==> config.mk <==
export PLATFORM = asap7
export DESIGN_NAME = axis_stream_buffer
export DESIGN_NICKNAME = d
export VERILOG_FILES = /design/src/rtl/axis_stream_buffer.sv
export SDC_FILE = /design/constraint.sdc
export NUM_CORES = 1
export LEC_CHECK = 0
export BUFFER_PORTS_ARGS = -buffer_cell BUFx2_ASAP7_75t_R
export CAP_MARGIN = 20
export CORE_MARGIN = 1
export CORE_UTILIZATION = 35
export CORNER = WC
export CTS_CLUSTER_DIAMETER = 30
export DETAILED_ROUTE_END_ITERATION = 10
export PLACE_DENSITY = 0.48
export SYNTH_ARGS = -nofsm -noshare
export SYNTH_HDL_FRONTEND = slang
export SYNTH_SLANG_ARGS = --single-unit
==> constraint.sdc <==
# times in ps, capacitances in fF
create_clock -name aclk -period 836 [get_ports aclk]
set_input_delay 167.2 -clock aclk [delete_from_list [all_inputs] [get_ports aclk]]
set_output_delay 167.2 -clock aclk [all_outputs]
set_load 2 [all_outputs]
==> src/rtl/axis_stream_buffer.sv <==
// Single-clock AXI4-Stream FIFO: circular buffer of {tlast, tstrb, tdata} beats
// with first-word-fall-through master side and full-based upstream backpressure.
module axis_stream_buffer #(
  parameter int C_S_AXIS_TDATA_WIDTH = 32,
  parameter int C_DEPTH              = 16
) (
  input  logic                                aclk,
  input  logic                                areset,
  input  logic [C_S_AXIS_TDATA_WIDTH-1:0]     S_AXIS_tdata,
  input  logic [C_S_AXIS_TDATA_WIDTH/8-1:0]   S_AXIS_tstrb,
  input  logic                                S_AXIS_tlast,
  input  logic                                S_AXIS_tvalid,
  output logic                                S_AXIS_tready,
  output logic [C_S_AXIS_TDATA_WIDTH-1:0]     M_AXIS_tdata,
  output logic [C_S_AXIS_TDATA_WIDTH/8-1:0]   M_AXIS_tstrb,
  output logic                                M_AXIS_tlast,
  output logic                                M_AXIS_tvalid,
  input  logic                                M_AXIS_tready,
  output logic [$clog2(C_DEPTH):0]            occupancy
);

  localparam int DW = C_S_AXIS_TDATA_WIDTH;
  localparam int SW = C_S_AXIS_TDATA_WIDTH / 8;
  localparam int AW = $clog2(C_DEPTH);
  localparam int OW = AW + 1;

  typedef struct packed {
    logic          last;
    logic [SW-1:0] strb;
    logic [DW-1:0] data;
  } beat_t;

  beat_t         mem_q [C_DEPTH];
  beat_t         beat_in;
  beat_t         head;
  logic [AW-1:0] wr_ptr_q, wr_ptr_d;
  logic [AW-1:0] rd_ptr_q, rd_ptr_d;
  logic [OW-1:0] occ_q, occ_d;
  logic          full, empty, push, pop;

  always_comb begin
    full    = (occ_q == OW'(C_DEPTH));
    empty   = (occ_q == '0);
    // Readiness depends only on stored state, so a pop never frees a slot
    // for a push in the same cycle.
    S_AXIS_tready = !full && !areset;
    M_AXIS_tvalid = !empty;
    push    = S_AXIS_tvalid && S_AXIS_tready;
    pop     = M_AXIS_tvalid && M_AXIS_tready;
    beat_in = '{last: S_AXIS_tlast, strb: S_AXIS_tstrb, data: S_AXIS_tdata};
    // Power-of-two depth: pointers wrap by natural overflow.
    wr_ptr_d = wr_ptr_q + AW'(push);
    rd_ptr_d = rd_ptr_q + AW'(pop);
    occ_d    = occ_q;
    case ({push, pop})
      2'b10:   occ_d = occ_q + OW'(1);
      2'b01:   occ_d = occ_q - OW'(1);
      default: occ_d = occ_q;
    endcase
    head = empty ? '0 : mem_q[rd_ptr_q];
  end

  assign M_AXIS_tdata = head.data;
  assign M_AXIS_tstrb = head.strb;
  assign M_AXIS_tlast = head.last;
  assign occupancy    = occ_q;

  always_ff @(posedge aclk) begin
    if (areset) begin
      wr_ptr_q <= '0;
      rd_ptr_q <= '0;
      occ_q    <= '0;
    end else begin
      wr_ptr_q <= wr_ptr_d;
      rd_ptr_q <= rd_ptr_d;
      occ_q    <= occ_d;
    end
  end

  // Storage is left uncleared on reset; occupancy alone defines validity.
  always_ff @(posedge aclk) begin
    if (push) mem_q[wr_ptr_q] <= beat_in;
  end

endmodule

# ---- Yosys cells after proc, flatten, opt, wreduce, memory -nomap -nowiden
# Memory sizes are Yosys's and may differ from the RTL's. A register that Yosys moved wholly into a read port is not among the register bits.
# Index checks and enable logic that the tools add are counted.
dict set report op_classes {
  addsub 4
  n_mux 5
  reduce_logical 8
  n_eq_ne 3
}
# cell count
set ops {}
lappend ops {{37-bit 2-to-1 mux} 1}
lappend ops {{5-bit case mux with 2 select lines} 1}
lappend ops {{4-bit by 1-bit adder with 4-bit output} 2}
lappend ops {{5-bit by 1-bit adder with 5-bit output (second input constant)} 1}
lappend ops {{5-bit equality test (second input constant)} 1}
lappend ops {{5-bit zero test} 1}
lappend ops {{5-bit by 1-bit subtractor with 5-bit output (second input constant)} 1}
lappend ops {{4-bit 2-to-1 mux} 1}
lappend ops {{1-bit logical AND} 3}
lappend ops {{1-bit zero test} 3}
lappend ops {{2-bit by 1-bit equality test with 1-bit output (second input constant)} 1}
lappend ops {{2-bit equality test (second input constant)} 1}
lappend ops {{1-bit 2-to-1 mux} 2}
lappend ops {{2-bit nonzero test} 1}
dict set report totals {
  regBits 13
  ram_bits 592
  word_cells 24
  out_inout_bits 44
  memories 1
  in_bits 41
}
# memory words width read_ports rd_clocked_by_memory_dff wr line_no
set memory_table {}
lappend memory_table {mem_q 16 37 1 1 1 33} ;# beat_t mem_q [C_DEPTH];

# ---- Depth between registers and ports, before layout
# Gate-level depths: netlist of the first run.
dict set report depth {
  depth_word 6
  depth_mapped 10
  depth_no_buf 10
}

# ---- Worst setup path after synthesis of the first run
# No wires, ideal clock.
dict set report synth_path {
  kind {input to register}
  startpoint {input S_AXIS_tvalid}
  endpoint {register occ_q[3] (netlist: occupancy[3])}
  required_ps 807.8
  slack_ps 212.0
  t_arrival_ps 595.9
  n_path_buf 0
  setup_time_ps 28.2
  stages 10
  cell_sequence {INVx1 AOI211x1 NOR2x1 FAx1 INVx1 FAx1 NAND2x1 OA33x2 XNOR2x2 AND2x2}
}
dict set report synth_between {
  elab_chain_cells 3
  elab_cells_between_ends 5
  cone_classes {eq/ne: 2; mux: 1; reduce/logical: 2}
}
# item line_no
set synth_lines {}
lappend synth_lines {{from (decl)} 12} ;# input logic S_AXIS_tvalid,
lappend synth_lines {{1-bit logical AND (*)} 48} ;# push = S_AXIS_tvalid && S_AXIS_tready;
lappend synth_lines {{2-bit by 1-bit equality test with 1-bit output / 2-bit equality test (equally long branches)} 55} ;# case ({push, pop})
lappend synth_lines {{5-bit case mux with 2 select lines / 2-bit nonzero test (equally long branches)} n/a}
lappend synth_lines {{to (signal assigned)} 72} ;# occ_q <= '0;
lappend synth_lines {{to (signal assigned)} 76} ;# occ_q <= occ_d;
lappend synth_lines {{to (decl)} 38} ;# logic [OW-1:0] occ_q, occ_d;
# Mark *: on every way between the ends. The rest lies on a longest branch, timed or not.
# A chain may end at the register's enable or synchronous reset.

==> impl_metrics.yaml, run 1 <==
status:
  status: "complete, no violations"
route:
  routedWlPerCell_um: 2.69
  drt_pre_antenna_iters: 4
  dr.first_iter.drc_count: 679
  drc_errors: 0
  drt-vias-per-instance: 7.77
  via_count: 27200
  routed_wl_um: 9410
  postRouteAntennaNets: 0
clock_network:
  htree_levels: 2
  clock-sinks: 605
  clk_latency_ps: 143
  clockBufferDepth: 3
  cts-hold-fix-buffers: 0
  cts_tree: "built"
  path_clk_slew_ps: 23
  cts_root_buf: "BUFx8"
  cts_buffers: 38
placed_design:
  post-place-ws_ps: 125
  placed_area_um2: 409
  io_buffer_count: 84
  gp_routability_congestion: 0.529
  dp_hpwl_um: 5330
global_route:
  grt_overflow: 0
  grt_pass1_wl_um: 13900
  grt_pass1_vias: 24000
  grt_max_degree: 71
  grt_util_all_layers_pct: 8.38
yosys:
  yosysWarnings: 1
  ys_ff_latch: 605
  synth.area.top_cells: "DFFHQNx1 43%, NAND2x1 13%, OA211x2 8.5%"
  synth_area_um2: 412
  netlist_instances: 3246
  synthArstFlopShare_pct: 0
  syn-num-nets: 3289
  avgSynthCellArea_um2: 0.127
  synth_ff_type: "DFFHQNx1"
  synth.largest_area_cell: "DFFHQNx1"
  synth_cell_types: 31
  synth_top_area_share_pct: 42.8
  yosysSeqAreaShare_pct: 42.8
die:
  initial_core_util_pct: 35.3
  rows: 126
  pin_count: 85
  design.core.area_um2: 1170
  fp.dieH_um: 36.3
  die-area_um2: 1320
  die_x_um: 36.3
power:
  combPwrFrac_pct: 34.0
  p_leak_nw: 5220
  pwr-share-clk_pct: 25.3
  seqPwrFrac_pct: 40.8
  p_per_area_nw_per_um2: 5020
  p_total_mw: 2.14
  p_int_mw: 1.50
  peakVddDrop_uv: 1810
  switching_share_pct: 29.6
  switching_power_mw: 0.635
worst_setup_path:
  cp.arrival_ps: 651
  path_max_fanout: 47
  start_kind: "flip-flop"
  slowest_stage: "DFFHQNx3"
  timing_worst_setup_path_type: "reg -> out"
  ff2ff_setup_slack_ps: 187
  crit_path_start: "rd_ptr_q[1]$_SDFF_PP0_"
  endpoint_kind: "output port"
  cp.required_ps: 669
  slowest_delay_ps: 112
  r2r_end: "occupancy[3]$_SDFFE_PP0P_"
  worstSetupEndpoint: "M_AXIS_tdata[28]"
  crit_chain: "BUFx6f > BUFx6f > NAND2x1 > OA211x2 > OR3x1 > AO33x2 > BUFx2"
  reg2reg_depth: 10
  cpMostUsedCell: "BUFx6f"
  r2r_start: "occupancy[2]$_SDFFE_PP0P_"
timing:
  rsz0062_at_grt: "true"
  fin_ws_ps: 18.1
  max_freq_mhz: 1220
  timing.final.max_slew_violations: 0
  period_minus_slack_ps: 818
  worstMarginPinSlew_ps: 232
  finalHoldViolCount: 0
  setup_viol: 0
  finClkSkew_ps: 15.3
  slew_headroom_pct: 27.5
  period_share_pct: 97.8
cells_and_area:
  nets: 3199
  final_common_cell: "NAND2x1"
  drive_gt1_share_pct: 28.9
  syn2layout_area_growth_pct: 3.57
  fillers: 5454
  regArea_um2: 177
  fin_area_um2: 427
  antenna_cells: 0
  final_cell_mix: "635 x NAND2x1, 602 x DFFHQNx1, 312 x INVx1"
  multiInputGateArea_um2: 196
flow_run:
  maxCapViolations: 0
min_path:
  hold_class: "reg -> reg"
  min_path_cells: 1
cell usage after synthesis, types with 11 or more instances:
cell      instances
NAND2x1         635
DFFHQNx1        605
INVx1           314
OA211x2         299
OA21x2          296
NOR2x1          262
AO21x1          230
BUFx2           208
OR3x1           155
OAI21x1          41
AO33x2           37
BUFx6f           37
AO21x2           31
BUFx3            31
BUFx4f           11
metrics by stage:
| step | TNS, ps | util [%] | hold slack (ps) | cells |
|---|---|---|---|---|
| 3_3_place_gp | 0 | 35.1 | 77.5 | 3425 |
| 2_1_floorplan | 0 | - | 75.0 | 3246 |
| 5_1_grt | -1.90 | 36.6 | 78.9 | 3501 |
| 3_5_place_dp | 0 | 35.1 | 78.1 | 3425 |
| 4_1_cts | 0 | 36.5 | 77.8 | 3494 |
| 6_report | 0 | 36.6 | 77.5 | 3501 |
cell families (layout without fill, tap and decap cells):
group	Yosys count	count (layout)	synth area share (%)
flops	605	605	42.8
compound gates	938	938	24.0
fa+ha+maj	2	2	0.0990
simple gates	1086	1086	23.1
xor+xnor	6	6	0.233
buf+inv	609	548	9.70
final cells by class:
cell class              instances  area share (%)
repair buffers                163            3.51
well taps                     316            2.16
clock inverters                13           0.420
clock buffers                  56            3.37
inverters                     316            3.32
multi-input cells            2032            45.9
flip-flops and latches        605            41.3
metal layers:
layer	wire length (µm)	global-route usage (%)	vias to the layer above
M4	598	1.77	105
M3	4350	16.3	1033
M5	164	1.18	0
M2	4300	21.5	15500
M7	0	0	-
M6	0	0	0
M1	-	-	10500
repair_timing:
action                     CTS  global route
gates resized for setup      6            18
setup endpoints to repair   20            34
pin swaps                    0             1
setup buffers                0             7
power by group through the flow:
stage               combinational [mW]  sequential (mW)  clock [mW]
finish                           0.728            0.874       0.542
global route                     0.770            0.878       0.572
CTS                              0.729            0.875       0.551
detailed placement               0.724            0.896           0
global placement                 0.723            0.895           0
floorplan                        0.601            0.888           0
sequential cells by signal (all words and copies together) (netlist names):
signal	cells
rd_ptr_q	4
wr_ptr_q	4
mem_q	592
occupancy	5
worst max-delay path, delay by kind of cell, from the launching register on:
| kind | cells | cell delay (ps) |
|---|---|---|
| buffers and inverters | 3 | 182 |
| AO/OA/AOI/OAI | 2 | 124 |
| flip-flops | 1 | 112 |
| AND/OR/NAND/NOR | 2 | 69 |
how the worst min path moves through the flow:
stage,slack (ps),end,startpoint
after floorplan,75,mem_q[13][35]$_DFFE_PP_,mem_q[13][35]$_DFFE_PP_
after global placement,78,mem_q[13][35]$_DFFE_PP_,mem_q[13][35]$_DFFE_PP_
after detailed placement,78,mem_q[13][34]$_DFFE_PP_,mem_q[13][34]$_DFFE_PP_
after CTS,78,mem_q[9][30]$_DFFE_PP_,S_AXIS_tdata[30]
after global routing,79,mem_q[6][30]$_DFFE_PP_,S_AXIS_tdata[30]
final,77,mem_q[13][35]$_DFFE_PP_,mem_q[13][35]$_DFFE_PP_
(Power assumes the default switching activity.)
==> inputs of run 2 (changes only) <==
==> constraint.sdc (replaced) <==
# times in ps, capacitances in fF
create_clock -name aclk -period 836 [get_ports aclk]
set_input_delay 167.2 -clock aclk [delete_from_list [all_inputs] [get_ports aclk]]
set_output_delay 167.2 -clock aclk [all_outputs]
set_load 1 [all_outputs]
==> run 2 against run 1 <==
Sequential cell count unchanged. Clock skew decreased by 2.1 ps. Utilization decreased by 0.095 points. Critical path depth decreased by 1. Fmax increased by 0.51%. Clock power about the same. Wire length about the same. Total power decreased by 1.1%. Register-to-register slack got worse by 6 ps. Critical path type unchanged. Critical endpoint is now M_AXIS_tdata[13].
==> impl_metrics.yaml, run 2 (synthesized netlist as in run 1, its figures left out) <==
timing:
  period_share_pct: 97.3
  rsz0062_at_grt: "true"
  period_minus_slack_ps: 814
  finClkSkew_ps: 13.3
  slew_headroom_pct: 13.4
  worstMarginPinSlew_ps: 277
  setup_viol: 0
  timing.final.max_slew_violations: 0
  finalHoldViolCount: 0
  fin_ws_ps: 22.2
  max_freq_mhz: 1230
cells_and_area:
  final_cell_mix: "635 x NAND2x1, 602 x DFFHQNx1, 312 x INVx1"
  fillers: 5454
  regMostFlops: "mem_q"
  largest_register_ffs: 592
  syn2layout_area_growth_pct: 3.30
  nets: 3197
  fin_area_um2: 426
  drive_gt1_share_pct: 28.8
  final_util_pct: 36.5
  antenna_cells: 0
  final_common_cell: "NAND2x1"
die:
  design.core.area_um2: 1170
  pin_count: 85
  fp.dieH_um: 36.3
  die-area_um2: 1320
  initial_core_util_pct: 35.3
  die_x_um: 36.3
  rows: 126
route:
  routed_wl_um: 9410
  drt-vias-per-instance: 7.73
  routedWlPerCell_um: 2.69
  drt_pre_antenna_iters: 3
  dr.first_iter.drc_count: 678
  drc_errors: 0
  via_count: 27000
  postRouteAntennaNets: 0
min_path:
  hp-start: "mem_q[13][16]$_DFFE_PP_"
  hold_class: "reg -> reg"
global_route:
  grt_pass1_wl_um: 13900
  grt_max_degree: 105
  grt_pass1_vias: 23900
  grt_overflow: 0
  grt_util_all_layers_pct: 8.40
clock_network:
  cts_buffers: 38
  cts_root_buf: "BUFx8"
  path_clk_slew_ps: 22
  cts_tree: "built"
  cts_setup_buffers: 0
  clock-sinks: 605
  clk_latency_ps: 141
  clockBufferDepth: 3
  htree_levels: 2
power:
  p_total_mw: 2.12
  peakVddDrop_uv: 1730
  p_leak_nw: 5190
  p_per_area_nw_per_um2: 4980
worst_setup_path:
  critPathBufInv: 2
  slowest_stage: "DFFHQNx3"
  r2r_start: "occupancy[2]$_SDFFE_PP0P_"
  path_max_fanout: 84
  slowest_delay_ps: 122
  cp.arrival_ps: 647
  cp.required_ps: 669
  crit_path_start: "rd_ptr_q[1]$_SDFF_PP0_"
  endpoint_kind: "output port"
  start_kind: "flip-flop"
  cp_top_family: "compound AO/OA/AOI/OAI gates"
  timing_worst_setup_path_type: "reg -> out"
  crit_chain: "BUFx6f > NAND2x1 > OA211x2 > OR3x1 > AO33x2 > BUFx2"
placed_design:
  gp_routability_congestion: 0.534
  io_buffer_count: 84
  dp_hpwl_um: 5320
  post-place-ws_ps: 118
  placed_area_um2: 409
flow_run:
  maxCapViolations: 0
status:
  status: "complete, no violations"
## run 2: cell types whose count changed in the layout (fill, tap and decap cells not counted), sizes merged
cell,change
INV,-6
BUF,+3
## run 2: final timing paths
check | endpoint | slack (ps) | depth (start not counted)
worst max register to register | occupancy[3]$_SDFFE_PP0P_ | 181 | 10
worst min-delay path | mem_q[13][16]$_DFFE_PP_ | 78 | 1
worst min register to register | mem_q[13][16]$_DFFE_PP_ | 78 | 1
worst max-delay path | M_AXIS_tdata[13] | 22 | 6
## run 2: power by group
part / total [mW] / internal, mW / switching [mW]
registers: 0.874 / 0.810 / 0.0616
logic: 0.706 / 0.401 / 0.302
clock network: 0.542 / 0.293 / 0.248
total: 2.12 / 1.50 / 0.612
## run 2: per-stage QoR
| step | hold slack, ps | TNS (ps) | cells |
|---|---|---|---|
| 3_3_place_gp | 77.2 | 0 | 3430 |
| 4_1_cts | 78.3 | 0 | 3498 |
| 2_1_floorplan | 75.0 | 0 | 3246 |
| 6_report | 77.7 | 0 | 3498 |
| 5_1_grt | 77.8 | -0.280 | 3498 |
| 3_5_place_dp | 78.6 | 0 | 3430 |
## run 2: final cells by class
type / instances / area, µm² / area share, %
Inverter: 316 / 13.9 / 3.27
Tap cell: 316 / 9.21 / 2.16
Sequential cell: 605 / 177 / 41.4
Multi-Input combinational cell: 2032 / 196 / 46.0
Clock inverter: 7 / 1.44 / 0.339
Timing Repair Buffer: 161 / 14.0 / 3.28
Clock buffer: 61 / 14.9 / 3.50
## run 2: repair_timing
item	4_1_cts	5_1_grt
setup endpoints to repair	11	16
hold buffers	0	0
pin swaps	0	5
gates resized for setup	2	8
## run 2: worst reg2reg max path, stage delays in order (launching register included)
cell and delay (ps):
DFFHQNx1 105, AND4x2 69, AOI211x1 76, NOR2x1 58, FAx1 55, INVx1 38
FAx1 46, OR3x1 53, OA33x2 58, XNOR2x2 46, AND2x2 30
## run 2: per-layer routing
layer / global-route usage (%) / vias up / wire length, µm / share of wire [%]
M1: - / 10500 / - / -
M2: 21.3 / 15400 / 4220 / 45
M3: 16.6 / 1035 / 4390 / 47
M4: 1.61 / 100 / 631 / 6.7
M5: 1.37 / 2 / 172 / 1.8
M6: 0 / 0 / 0 / 0
M7: 0 / - / 0 / 0
==> inputs of run 3 (changes only) <==
==> constraint.sdc (replaced) <==
# times in ps, capacitances in fF
create_clock -name aclk -period 836 [get_ports aclk]
set_input_delay 125.4 -clock aclk [delete_from_list [all_inputs] [get_ports aclk]]
set_output_delay 125.4 -clock aclk [all_outputs]
set_load 1 [all_outputs]
==> run 3 against run 2 <==
Count of clock-buffer cells in the layout stayed put. Sequential share of layout area about the same. Sequential power about the same. Fmax up 1.3%. Register-to-register slack about the same. Largest cell class unchanged.
==> impl_metrics.yaml, run 3 (synthesized netlist as in run 1, its figures left out) <==
status:
  status: "complete, no violations"
global_route:
  grt_pass1_vias: 24000
  use_m4_pct: 1.54
  grt_max_degree: 85
  grt.busiest_layer: "M2"
  grtUsagem3_pct: 16.4
  grt.m2_usage_pct: 21.6
  grt_overflow: 0
  grt_util_all_layers_pct: 8.40
  grt_pass1_wl_um: 13900
clock_network:
  clockBufferDepth: 3
  path_clk_slew_ps: 25
  htree_levels: 2
  clk_latency_ps: 140
  cts-hold-fix-buffers: 0
  clock-sinks: 605
  cts_tree: "built"
  cts_root_buf: "BUFx8"
  cts_buffers: 38
route:
  wl_m3_um: 4340
  dr.first_iter.drc_count: 643
  routed_wl_um: 9370
  postRouteAntennaNets: 0
  drt-vias-per-instance: 7.72
  drt_pre_antenna_iters: 4
  routedWlPerCell_um: 2.67
  wl_m4_um: 596
  via_count: 27100
  drc_errors: 0
  m2Wirelength_um: 4270
worst_setup_path:
  endpoint_kind: "output port"
  reg2reg_depth: 10
  timing_worst_setup_path_type: "reg -> out"
  start_kind: "flip-flop"
  r2r_start: "occupancy[2]$_SDFFE_PP0P_"
  crit_path_start: "rd_ptr_q[1]$_SDFF_PP0_"
  path_max_fanout: 28
  cp.arrival_ps: 678
  cp.required_ps: 711
  ff2ff_setup_slack_ps: 180
  r2r_end: "occupancy[3]$_SDFFE_PP0P_"
die:
  die_x_um: 36.3
  rows: 126
  fp.dieH_um: 36.3
  initial_core_util_pct: 35.3
  pin_count: 85
  design.core.area_um2: 1170
  die-area_um2: 1320
power:
  seqPwrFrac_pct: 41.3
  combPwrFrac_pct: 33.2
  pwr-share-clk_pct: 25.5
  p_per_area_nw_per_um2: 4980
  switching_share_pct: 28.7
  p_leak_nw: 5210
  p_int_mw: 1.51
  switching_power_mw: 0.608
  peakVddDrop_uv: 1680
flow_run:
  maxCapViolations: 0
placed_design:
  io_buffer_count: 84
  gp_routability_congestion: 0.529
  post-place-ws_ps: 135
  dp_hpwl_um: 5350
timing:
  slew_headroom_pct: 21.7
  finalHoldViolCount: 0
  period_share_pct: 96.1
  max_freq_mhz: 1240
  timing.final.max_slew_violations: 0
  worstMarginPinSlew_ps: 251
  period_minus_slack_ps: 803
  fin_ws_ps: 32.8
  setup_viol: 0
  finClkSkew_ps: 15.1
  tns_ps: 0
cells_and_area:
  regMostFlops: "mem_q"
  final_common_cell: "NAND2x1"
  final_cell_mix: "635 x NAND2x1, 602 x DFFHQNx1, 312 x INVx1"
  antenna_cells: 0
  largest_register_ffs: 592
  regArea_um2: 177
  final_util_pct: 36.5
  fillers: 5491
  nets: 3206
  drive_gt1_share_pct: 29.0
  syn2layout_area_growth_pct: 3.41
  multiInputGateArea_um2: 196
min_path:
  min_to: "mem_q[12][29]$_DFFE_PP_"
  hp-start: "S_AXIS_tdata[29]"
  min_path_cells: 2
  hold_class: "in -> reg"
run 3: repair_timing:
item	CTS	global route
resized for setup	4	0
setup buffers	0	7
endpoints found under the setup margin	24	32
run 3: worst max-delay path, stage by stage (launching register included):
cell and delay, ps:
DFFHQNx3 133, BUFx6f 63, BUFx3 92, NAND2x1 25, OA211x2 56, OR3x1 45
AO33x2 66, BUFx2 34
run 3: how the worst max path moves through the flow:
stage	endpoint	slack, ps	cells after the start
3_3_place_gp	M_AXIS_tlast	137	6
5_1_grt	M_AXIS_tdata[12]	-0.5	7
4_1_cts	M_AXIS_tdata[11]	-0.7	6
3_5_place_dp	M_AXIS_tdata[11]	135	6
2_1_floorplan	occupancy[3]$_SDFFE_PP0P_	232	10
6_report	M_AXIS_tdata[12]	33	7
run 3: stage by stage:
stage	cells	hold WS (ps)	power, mW	area, µm²
after global placement	3432	77.6	1.60	410
final	3507	51.6	2.12	426
after detailed placement	3432	78.3	1.60	410
after global routing	3507	41.5	2.20	426
after CTS	3500	41.7	2.14	426
after floorplan	3246	75.0	1.47	412
run 3: layout make-up:
cell class	instances	share of cell area [%]
multi-input combinational	2032	46.0
inverter	316	3.28
tap	316	2.16
clock buffer	61	3.55
sequential	605	41.4
clock inverter	7	0.202
timing repair buffer	170	3.45
run 3: power by group through the flow:
stage	registers, mW	logic (mW)	clock network [mW]
6_report	0.877	0.704	0.541
5_1_grt	0.881	0.745	0.572
4_1_cts	0.879	0.708	0.551
3_5_place_dp	0.899	0.705	0
3_3_place_gp	0.899	0.705	0
2_1_floorplan	0.888	0.585	0
run 3: metal layers:
layer,part of all wire (%),vias up
M3,46,1084
M7,0,-
M1,-,10500
M6,0,0
M2,46,15400
M5,1.8,0
M4,6.4,100
